--- config.mk ---
export PLATFORM = asap7
export DESIGN_NAME = bmult_pipe
export DESIGN_NICKNAME = d
export VERILOG_FILES = /design/src/rtl/bmult_pkg.sv /design/src/rtl/bmult_booth_pp.sv /design/src/rtl/bmult_pipe.sv
export SDC_FILE = /design/constraint.sdc
export NUM_CORES = 2
export LEC_CHECK = 0
export ABC_AREA = 1
export BUFFER_PORTS_ARGS = -buffer_cell BUFx2_ASAP7_75t_R
export CAP_MARGIN = 20
export CORE_MARGIN = 1
export CORE_UTILIZATION = 35
export CORNER = TC
export CTS_BUF_LIST = BUFx8_ASAP7_75t_R
export CTS_CLUSTER_SIZE = 20
export DETAILED_ROUTE_END_ITERATION = 7
export GPL_TIMING_DRIVEN = 0
export PLACE_DENSITY = 0.53
export SLEW_MARGIN = 20
export SYNTH_ARGS = -nofsm -noshare
export SYNTH_HDL_FRONTEND = slang
export SYNTH_SLANG_ARGS = --single-unit
--- constraint.sdc ---
# times in ps, capacitances in fF
create_clock -name clk -period 1280 [get_ports clk]
set_input_delay 64 -clock clk [delete_from_list [all_inputs] [get_ports clk]]
set_output_delay 64 -clock clk [all_outputs]
set_load 5 [all_outputs]
--- src/rtl/bmult_pkg.sv ---
// Shared types and helpers for the radix-4 Booth multiplier: digit encoding,
// window recoding and partial-product count.
package bmult_pkg;

    typedef enum logic [2:0] {
        BD_ZERO,
        BD_P1,
        BD_P2,
        BD_M1,
        BD_M2
    } booth_digit_t;

    // Window is {b[2i+1], b[2i], b[2i-1]}.
    function automatic booth_digit_t booth_encode(input logic [2:0] win);
        booth_digit_t d;
        case (win)
            3'b001, 3'b010: d = BD_P1;
            3'b011:         d = BD_P2;
            3'b100:         d = BD_M2;
            3'b101, 3'b110: d = BD_M1;
            default:        d = BD_ZERO;
        endcase
        return d;
    endfunction

    function automatic int n_pp(input int w);
        return w / 2 + 1;
    endfunction

endpackage

--- src/rtl/bmult_booth_pp.sv ---
// One Booth partial-product row: selects 0, +-A or +-2A, sign-extends to 2W,
// and shifts into place. Negation is one's complement plus a separate carry bit.
module bmult_booth_pp
    import bmult_pkg::*;
#(
    parameter int W     = 32,
    parameter int SHIFT = 0
) (
    input  booth_digit_t     digit,
    input  logic [W:0]       a_ext,
    output logic [2*W-1:0]   row,
    output logic             neg
);

    logic [W+1:0]   mag;
    logic [W+1:0]   inv;
    logic [2*W-1:0] ext;

    always_comb begin
        mag = '0;
        neg = 1'b0;
        case (digit)
            BD_P1: mag = {a_ext[W], a_ext};
            BD_P2: mag = {a_ext, 1'b0};
            BD_M1: begin
                mag = {a_ext[W], a_ext};
                neg = 1'b1;
            end
            BD_M2: begin
                mag = {a_ext, 1'b0};
                neg = 1'b1;
            end
            default: mag = '0;
        endcase
        // Invert before shifting so the vacated low bits stay zero; the +1 lands at SHIFT.
        inv = neg ? ~mag : mag;
        ext = {{(W-2){inv[W+1]}}, inv};
        row = ext << SHIFT;
    end

endmodule

--- src/rtl/bmult_pipe.sv ---
// Pipelined radix-4 Booth multiplier with signed/unsigned mode per transaction
// and a globally stalled valid/ready pipeline of STAGES register levels.
module bmult_pipe
    import bmult_pkg::*;
#(
    parameter int W      = 32,
    parameter int STAGES = 3
) (
    input  logic           clk,
    input  logic           rst,
    input  logic           in_valid,
    output logic           in_ready,
    input  logic [W-1:0]   A,
    input  logic [W-1:0]   B,
    input  logic           is_signed,
    output logic [2*W-1:0] P,
    output logic           out_valid,
    input  logic           out_ready
);

    localparam int NPP  = n_pp(W);
    localparam int NR   = NPP + 1;
    localparam int HALF = NR / 2;

    typedef logic [2*W-1:0]          row_t;
    typedef logic [NR-1:0][2*W-1:0]  rows_t;

    // Handshake: in_valid/A/B/is_signed transfer when in_valid && in_ready;
    // P transfers when out_valid && out_ready. The whole pipe freezes on a stall.
    logic en;
    assign en       = !(out_valid && !out_ready);
    assign in_ready = en && !rst;

    logic [W:0]   a_ext;
    logic [W+2:0] b_ext;
    assign a_ext = {is_signed & A[W-1], A};
    assign b_ext = {{2{is_signed & B[W-1]}}, B, 1'b0};

    booth_digit_t      digit  [NPP];
    row_t              pp_row [NPP];
    logic [NPP-1:0]    pp_neg;

    generate
        for (genvar i = 0; i < NPP; i++) begin : g_pp
            assign digit[i] = booth_encode(b_ext[2*i+2 -: 3]);
            bmult_booth_pp #(
                .W     (W),
                .SHIFT (2*i)
            ) u_pp (
                .digit (digit[i]),
                .a_ext (a_ext),
                .row   (pp_row[i]),
                .neg   (pp_neg[i])
            );
        end
    endgenerate

    // Last row gathers every negate carry; their positions 2i never collide.
    rows_t rows_c;
    always_comb begin
        rows_c = '0;
        for (int i = 0; i < NPP; i++) begin
            rows_c[i]       = pp_row[i];
            rows_c[NPP][2*i] = pp_neg[i];
        end
    end

    // Linear carry-save chain over rows 0..n-1; returns {carry, sum}.
    function automatic logic [4*W-1:0] csa_chain(input rows_t x, input int n);
        row_t s;
        row_t c;
        row_t t;
        s = x[0];
        c = x[1];
        for (int i = 2; i < NR; i++) begin
            if (i < n) begin
                t = s ^ c ^ x[i];
                c = ((s & c) | (s & x[i]) | (c & x[i])) << 1;
                s = t;
            end
        end
        return {c, s};
    endfunction

    function automatic row_t cpa(input logic [4*W-1:0] cs);
        return cs[2*W-1:0] + cs[4*W-1:2*W];
    endfunction

    row_t p_next;

    generate
        if (STAGES == 1) begin : g_one
            assign p_next = cpa(csa_chain(rows_c, NR));
        end else begin : g_multi
            rows_t pp_q;
            always_ff @(posedge clk) begin
                if (en) pp_q <= rows_c;
            end

            if (STAGES == 2) begin : g_two
                assign p_next = cpa(csa_chain(pp_q, NR));
            end else if (STAGES == 3) begin : g_three
                logic [4*W-1:0] cs_q;
                always_ff @(posedge clk) begin
                    if (en) cs_q <= csa_chain(pp_q, NR);
                end
                assign p_next = cpa(cs_q);
            end else begin : g_four
                // First half of the rows compressed here, the rest forwarded untouched.
                rows_t          part_c;
                rows_t          part_q;
                logic [4*W-1:0] head;
                logic [4*W-1:0] cs_q;
                always_comb begin
                    head   = csa_chain(pp_q, HALF);
                    part_c = '0;
                    for (int i = HALF; i < NR; i++) part_c[i] = pp_q[i];
                    part_c[0] = head[2*W-1:0];
                    part_c[1] = head[4*W-1:2*W];
                end
                always_ff @(posedge clk) begin
                    if (en) begin
                        part_q <= part_c;
                        cs_q   <= csa_chain(part_q, NR);
                    end
                end
                assign p_next = cpa(cs_q);
            end
        end
    endgenerate

    logic [STAGES-1:0] vld;
    logic [STAGES-1:0] vld_nxt;
    assign vld_nxt   = (vld << 1) | STAGES'(in_valid);
    assign out_valid = vld[STAGES-1];

    always_ff @(posedge clk) begin
        if (rst) begin
            vld <= '0;
            P   <= '0;
        end else if (en) begin
            vld <= vld_nxt;
            if (vld_nxt[STAGES-1]) P <= p_next;
        end
    end

endmodule

# [Word level (Yosys, flattened, before mapping)]
# Index checks and enable logic that the tools add are counted.
[totals] reg_bits=787 input_bits=69 output_inout_bits=66 wordCells=479
[classes] addsub=1 eq_ne=167 n_mux=68 n_bitwise=133 n_reduce_logical=89
[op_table] operator="$and 63x63->63" count=46
[op_table] operator="$or 63x63->63" count=32
[op_table] operator="$xor 64x64->64" count=31
[op_table] operator="$pmux 34 s2" count=16
[op_table] operator="$mux 34" count=16
[op_table] operator="$not 34->34" count=16
[op_table] operator="$eq 3x2->1 const B" count=66
[op_table] operator="$eq 3x3->1 const B" count=65
[op_table] operator="$pmux 3 s4" count=16
[op_table] operator="$reduce_or 2->1" count=83
[op_table] operator="$and 63x33->63" count=2
[op_table] operator="$eq 3x1->1 const B" count=33
[op_table] operator="$add 64x64->64" count=1
[op_table] operator="$pmux 32 s2" count=1
[op_table] operator="$xor 64x33->64" count=1
[op_table] operator="$mux 32" count=1
[op_table] operator="$not 32->32" count=1
[op_table] operator="$mux 1" count=17
[op_table] operator="$pmux 3 s3" count=1
[op_table] operator="$eq 2x2->1 const B" count=2
[op_table] operator="$logic_not 1->1" count=3
[op_table] operator="$or 3x1->3" count=1
[op_table] operator="$and 1x1->1" count=2
[op_table] operator="$eq 2x1->1 const B" count=1
[op_table] operator="other kinds (3)" count=4

# [Longest topological paths before layout]
[logic_depth] depth_word=48 ltp_mapped=32 ltp_nobuf=32

# [Modules after synthesis]
# Synthesis repeated with hierarchy kept, for this count alone.
[hier_totals] hier_cells=10676 hier_area_um2=1311.938
[modules_own_cells] module="bmult_pipe" instances=1 cells_per_inst=7398 area_per_inst_um2=972.296 seq_area_each_um2=378.788
[modules_own_cells] module="bmult_booth_pp (g_pp[10].u_pp ...)" instances=15 cells_per_inst=185 area_per_inst_um2=19.202 seq_area_each_um2=0.000
[modules_own_cells] module="bmult_booth_pp (g_pp[16].u_pp)" instances=1 cells_per_inst=319 area_per_inst_um2=32.455 seq_area_each_um2=0.000
[modules_own_cells] module="bmult_booth_pp (g_pp[0].u_pp)" instances=1 cells_per_inst=184 area_per_inst_um2=19.158 seq_area_each_um2=0.000

# [Worst setup path after synthesis]
# OpenSTA, ideal clock, no wires.
[synth_path] kind="register to register" from="register, netlist name g_multi.pp_q[33]" to="register g_multi.g_three.cs_q[35]" setup_ps=20.4 arrival_ps=1261.4 required_ps=1259.6 path_slack_ps=-1.8 path_stages_with_launch=25 path_buffers=0 synth_period_minus_slack_ps=1281.8 cell_sequence="DFFHQNx1 INVx1 FAx1 FAx1 INVx1 FAx1 FAx1 INVx1 FAx1 FAx1 INVx1 FAx1 FAx1 FAx1 INVx1 FAx1 FAx1 INVx1 FAx1 FAx1 INVx1 FAx1 FAx1 OA21x2 AO32x1"
[synth_between] elab_chain_cells=34 elab_cells_between_ends=106 cone_classes="106 x bitwise"
[synth_rtl] element="$and 63x63->63 / $xor 64x64->64 (equally long branches)" line_no="bmult_pipe.sv:78, bmult_pipe.sv:77"
[synth_rtl] element="$or 63x63->63 / $xor 64x64->64 (equally long branches)" line_no="bmult_pipe.sv:78, bmult_pipe.sv:77"
[synth_rtl] element="$or 63x63->63 (tied with other cells)" line_no="bmult_pipe.sv:78" source="c = ((s & c) | (s & x[i]) | (c & x[i])) << 1;"
[synth_rtl] element="$and 63x63->63 (tied with other cells)" line_no="bmult_pipe.sv:78"
[synth_rtl] element="$or 63x63->63 (tied with other cells) (2 in a row)" line_no="bmult_pipe.sv:78"
[synth_rtl] element="$xor 64x64->64 (tied with other cells) (22 in a row)" line_no="bmult_pipe.sv:77" source="t = s ^ c ^ x[i];"
[synth_rtl] element="$xor 64x64->64 / $or 63x63->63 (equally long branches)" line_no="bmult_pipe.sv:77, bmult_pipe.sv:78"
[synth_rtl] element="$xor 64x64->64 (tied with other cells)" line_no="bmult_pipe.sv:77"
[synth_rtl] element="$xor 64x64->64 / $or 63x63->63 (equally long branches) (2 in a row)" line_no="bmult_pipe.sv:77, bmult_pipe.sv:78"
[synth_rtl] element="$xor 64x64->64 (*)" line_no="bmult_pipe.sv:77"
[synth_rtl] element="$xor 64x33->64 (*)" line_no="bmult_pipe.sv:77"
[synth_rtl] element="end signal, assigned" line_no="bmult_pipe.sv:105" source="if (en) cs_q <= csa_chain(pp_q, NR);"
[synth_rtl] element="end, declared" line_no="bmult_pipe.sv:103" source="logic [4*W-1:0] cs_q;"
# Mark *: on every way between the ends. The rest lies on a longest branch, timed or not.
# A chain may end at the register's enable or synchronous reset.

# [Final worst setup path]
[layout_path] from="register, netlist name g_multi.pp_q[33]" to="register g_multi.g_three.cs_q[33]"
[layout_between] elab_chain_cells=32
[layout_rtl] element="$xor 64x64->64 (31 in a row)" line_no="bmult_pipe.sv:77"
[layout_rtl] element="$xor 64x33->64" line_no="bmult_pipe.sv:77"
# Every way passes these cells.

==> flow_metrics.env <==
export IMPL_fmaxAchievable_ghz=0.645
export IMPL_coreArea_mm2=0.00227
export IMPL_rsz0062_at_grt="yes"
export IMPL_die_area_mm2=0.00248
export IMPL_cpMostUsedCell="FAx1"
export IMPL_grt_first_pass_wirelength_um=38200
export IMPL_cp_slowest_cell="FAx1"
export IMPL_finalCritPeriodShare_pct=121
export IMPL_cp_arrival_ps=1650
export IMPL_min_period_ps=1550
export IMPL_synth_simple_area_share_pct=11.7
export IMPL_min_path_type="in -> reg"
export IMPL_wl_per_cell_um=4.05
export IMPL_synthAdderAreaFrac_pct=12.8
export IMPL_synth_cells=6236
export IMPL_die_y_um=49.8
export IMPL_ys_ff_latch=778
export IMPL_cp_start_kind="register"
export IMPL_dp_hpwl_um=22200
export IMPL_seq_area_frac_synth_pct=28.4
export IMPL_finalNetCount=7137
export IMPL_yosysMostFrequentCell="INVx1"
export IMPL_synth_area_um2=799
export IMPL_syn_area_per_cell_um2=0.128
export IMPL_synth_xor_area_share_pct=11.8
export IMPL_h_tree_depth=3
export IMPL_synth_area_leaders="DFFHQNx1, FAx1, XOR2x2"
export IMPL_drt_total_wl_um=28700
export IMPL_worst_slew_pin_slew_ps=155
export IMPL_num_vias=59500
export IMPL_slew_headroom_pct=51.4
export IMPL_viasPerCell=8.40
export IMPL_critPathKind="reg -> reg"
export IMPL_grt_use_m4_pct=6.88
export IMPL_grt_util_m2_pct=32.0
export IMPL_ant_nets=0
export IMPL_cp_required_ps=1379
export IMPL_synth_compound_area_share_pct=25.8
export IMPL_nFillCells=11100
export IMPL_row_count=176
export IMPL_cts_buffers=102
export IMPL_fin_skew_ps=10.6
export IMPL_place_gp_congestion=0.655
export IMPL_synth_async_reset_ratio_pct=0
export IMPL_grt_busiest_layer="M2"
export IMPL_drt_pass1_iterations=5
export IMPL_cp_slowest_stage_delay_ps=101
export IMPL_cts_tree="built"
export IMPL_grt_max_degree=14
export IMPL_post_dp_cell_area_um2=822
export IMPL_insertion_delay_ps=109
export IMPL_final_area_um2=855
export IMPL_synth_distinct_cells=38
export IMPL_clockBufferDepth=3
export IMPL_areaGrowthSynthToFinish_pct=6.96
export IMPL_grt_pass1_vias=50100
export IMPL_portBuffers=134
export IMPL_netlist_area_leader_share_pct=28.4
export IMPL_max_cap_viol_count=0
export IMPL_cp_end_kind="register"
export IMPL_drive_above_1_share_pct=30.0
export IMPL_cp_max_fo=3
export IMPL_yosys_area_top_type="DFFHQNx1"
export IMPL_syn_num_nets=6807
export IMPL_grt_use_total_pct=13.5
export IMPL_clk_pin_slew_worst_paths_ps=16
export IMPL_grt_use_m3_pct=24.8
export IMPL_drc_errors=0
export IMPL_hold_violations=0
export IMPL_finalWorstSetupSlack_ps=-270
export IMPL_setup_violations=40
export IMPL_synth_common_cells="INVx1, DFFHQNx1, AO21x1"
export IMPL_outcome="finished, violations left"
export IMPL_cts_root_buffer="BUFx8"
export IMPL_die_w_um=49.8
export IMPL_post_place_ws_ps=-386
export IMPL_initial_core_util_pct=35.2
export IMPL_dr_first_iter_drc_count=1452
export IMPL_slew_viol_final=0
export IMPL_synth_ff_type="DFFHQNx1"
export IMPL_pin_count=135
export IMPL_critPathTopFamily="adder cells"
export IMPL_violations="setup timing"
export IMPL_num_antenna_cells=0
export IMPL_synth_comb_area_leader="compound AO/OA/AOI/OAI gates"
export IMPL_rrSetupSlack_ps=-270
export IMPL_cts_sinks=778
export IMPL_grt_ovfl_total=0
export IMPL_yosys_warnings=1
export IMPL_crit_buf_inv=10
-- flip-flops by register name, summed over array words and instances (netlist names) --
signal / flops
vld: 3
P: 64
g_multi.g_three.cs_q: 119
g_multi.pp_q: 592
-- per-stage QoR --
step | cells | util [%] | TNS, ps | hold WS [ps]
global route | 7082 | 37.7 | -6937 | 6.29
finish | 7082 | 37.7 | -5769 | 15.3
CTS | 7071 | 37.6 | -4858 | 0.0947
floorplan | 6236 | - | 0 | 51.0
detailed placement | 6811 | 36.2 | -8052 | 52.9
global placement | 6811 | 36.2 | -8084 | 52.6
-- area by class of cell --
class                   instances  area, um^2  share of cell area (%)
multi-input cells            4017         496                    58.1
flip-flops and latches        778         227                    26.6
inverters                     996        43.8                    5.12
plain buffers                 445        32.5                    3.81
clock buffers                 122        21.3                    2.50
repair buffers                226        17.7                    2.08
well taps                     441        12.9                    1.50
clock inverters                57        2.86                   0.334
-- cell families after synthesis --
| logic type | Yosys count |
|---|---|
| AOI/OAI and AO/OA | 1881 |
| buffers and inverters | 1441 |
| and+or+nand+nor | 1047 |
| DFF | 778 |
| xor gates and xnor gates | 586 |
| adders and majority gates | 503 |
-- cell usage in the layout, fill, tap and decap left out, types with 4 or more instances in the layout --
cell,count
NOR2x2,8
XOR2x2,526
OAI21x1,220
NOR3x1,5
NOR2x1,475
BUFx3,55
BUFx8,122
OA211x2,7
AO21x1,705
BUFx2,610
OR3x1,14
AO22x1,477
NAND3x1,4
DFFHQNx1,776
NAND2x1,114
INVx2,15
AND3x1,61
NAND2x2,8
INVx3,8
XNOR2x2,55
INVx1,1027
AO32x1,62
AO221x1,36
OAI22x1,76
FAx1,502
OA21x2,211
AOI21x1,86
OR2x2,6
AND2x2,337
BUFx6f,5
-- path summary, 6_finish.rpt --
path,start,end,depth (start not counted)
max,g_multi.pp_q[33],g_multi.g_three.cs_q[33],27
min,B[9],g_multi.pp_q[264],4
max reg2reg,g_multi.pp_q[33],g_multi.g_three.cs_q[33],27
min reg2reg,g_multi.pp_q[1],g_multi.pp_q[1],1
-- worst reg2reg max path: stages, from the launching register on --
cell and delay [ps]:
DFFHQNx2 75, BUFx6f 30, BUFx6f 19, FAx1 36
INVx1 18, FAx1 80, INVx1 32, FAx1 69
INVx1 26, FAx1 101, FAx1 93, FAx1 54
INVx1 27, FAx1 76, FAx1 101, FAx1 72
INVx1 29, FAx1 83, FAx1 70, INVx1 25
FAx1 91, FAx1 72, INVx1 25, FAx1 83
FAx1 66, BUFx3 29, OA21x2 28, AO32x1 31
-- repair_timing --
item / CTS / global route
hold endpoints to repair: 37 / 0
hold buffers: 33 / 0
resized for setup: 26 / 6
endpoints found under the setup margin: 42 / 47
pin swaps: 208 / 42
setup buffers: 49 / 11
-- per-layer routing --
| layer | wire [um] | vias up |
|---|---|---|
| M1 | - | 19800 |
| M2 | 10800 | 34600 |
| M3 | 12700 | 4720 |
| M4 | 4260 | 440 |
| M5 | 920 | 12 |
| M6 | 19 | 2 |
| M7 | 3 | - |
Power is not shown: default switching activity piles up to over one toggle a cycle in this logic, so the estimate is an artifact.
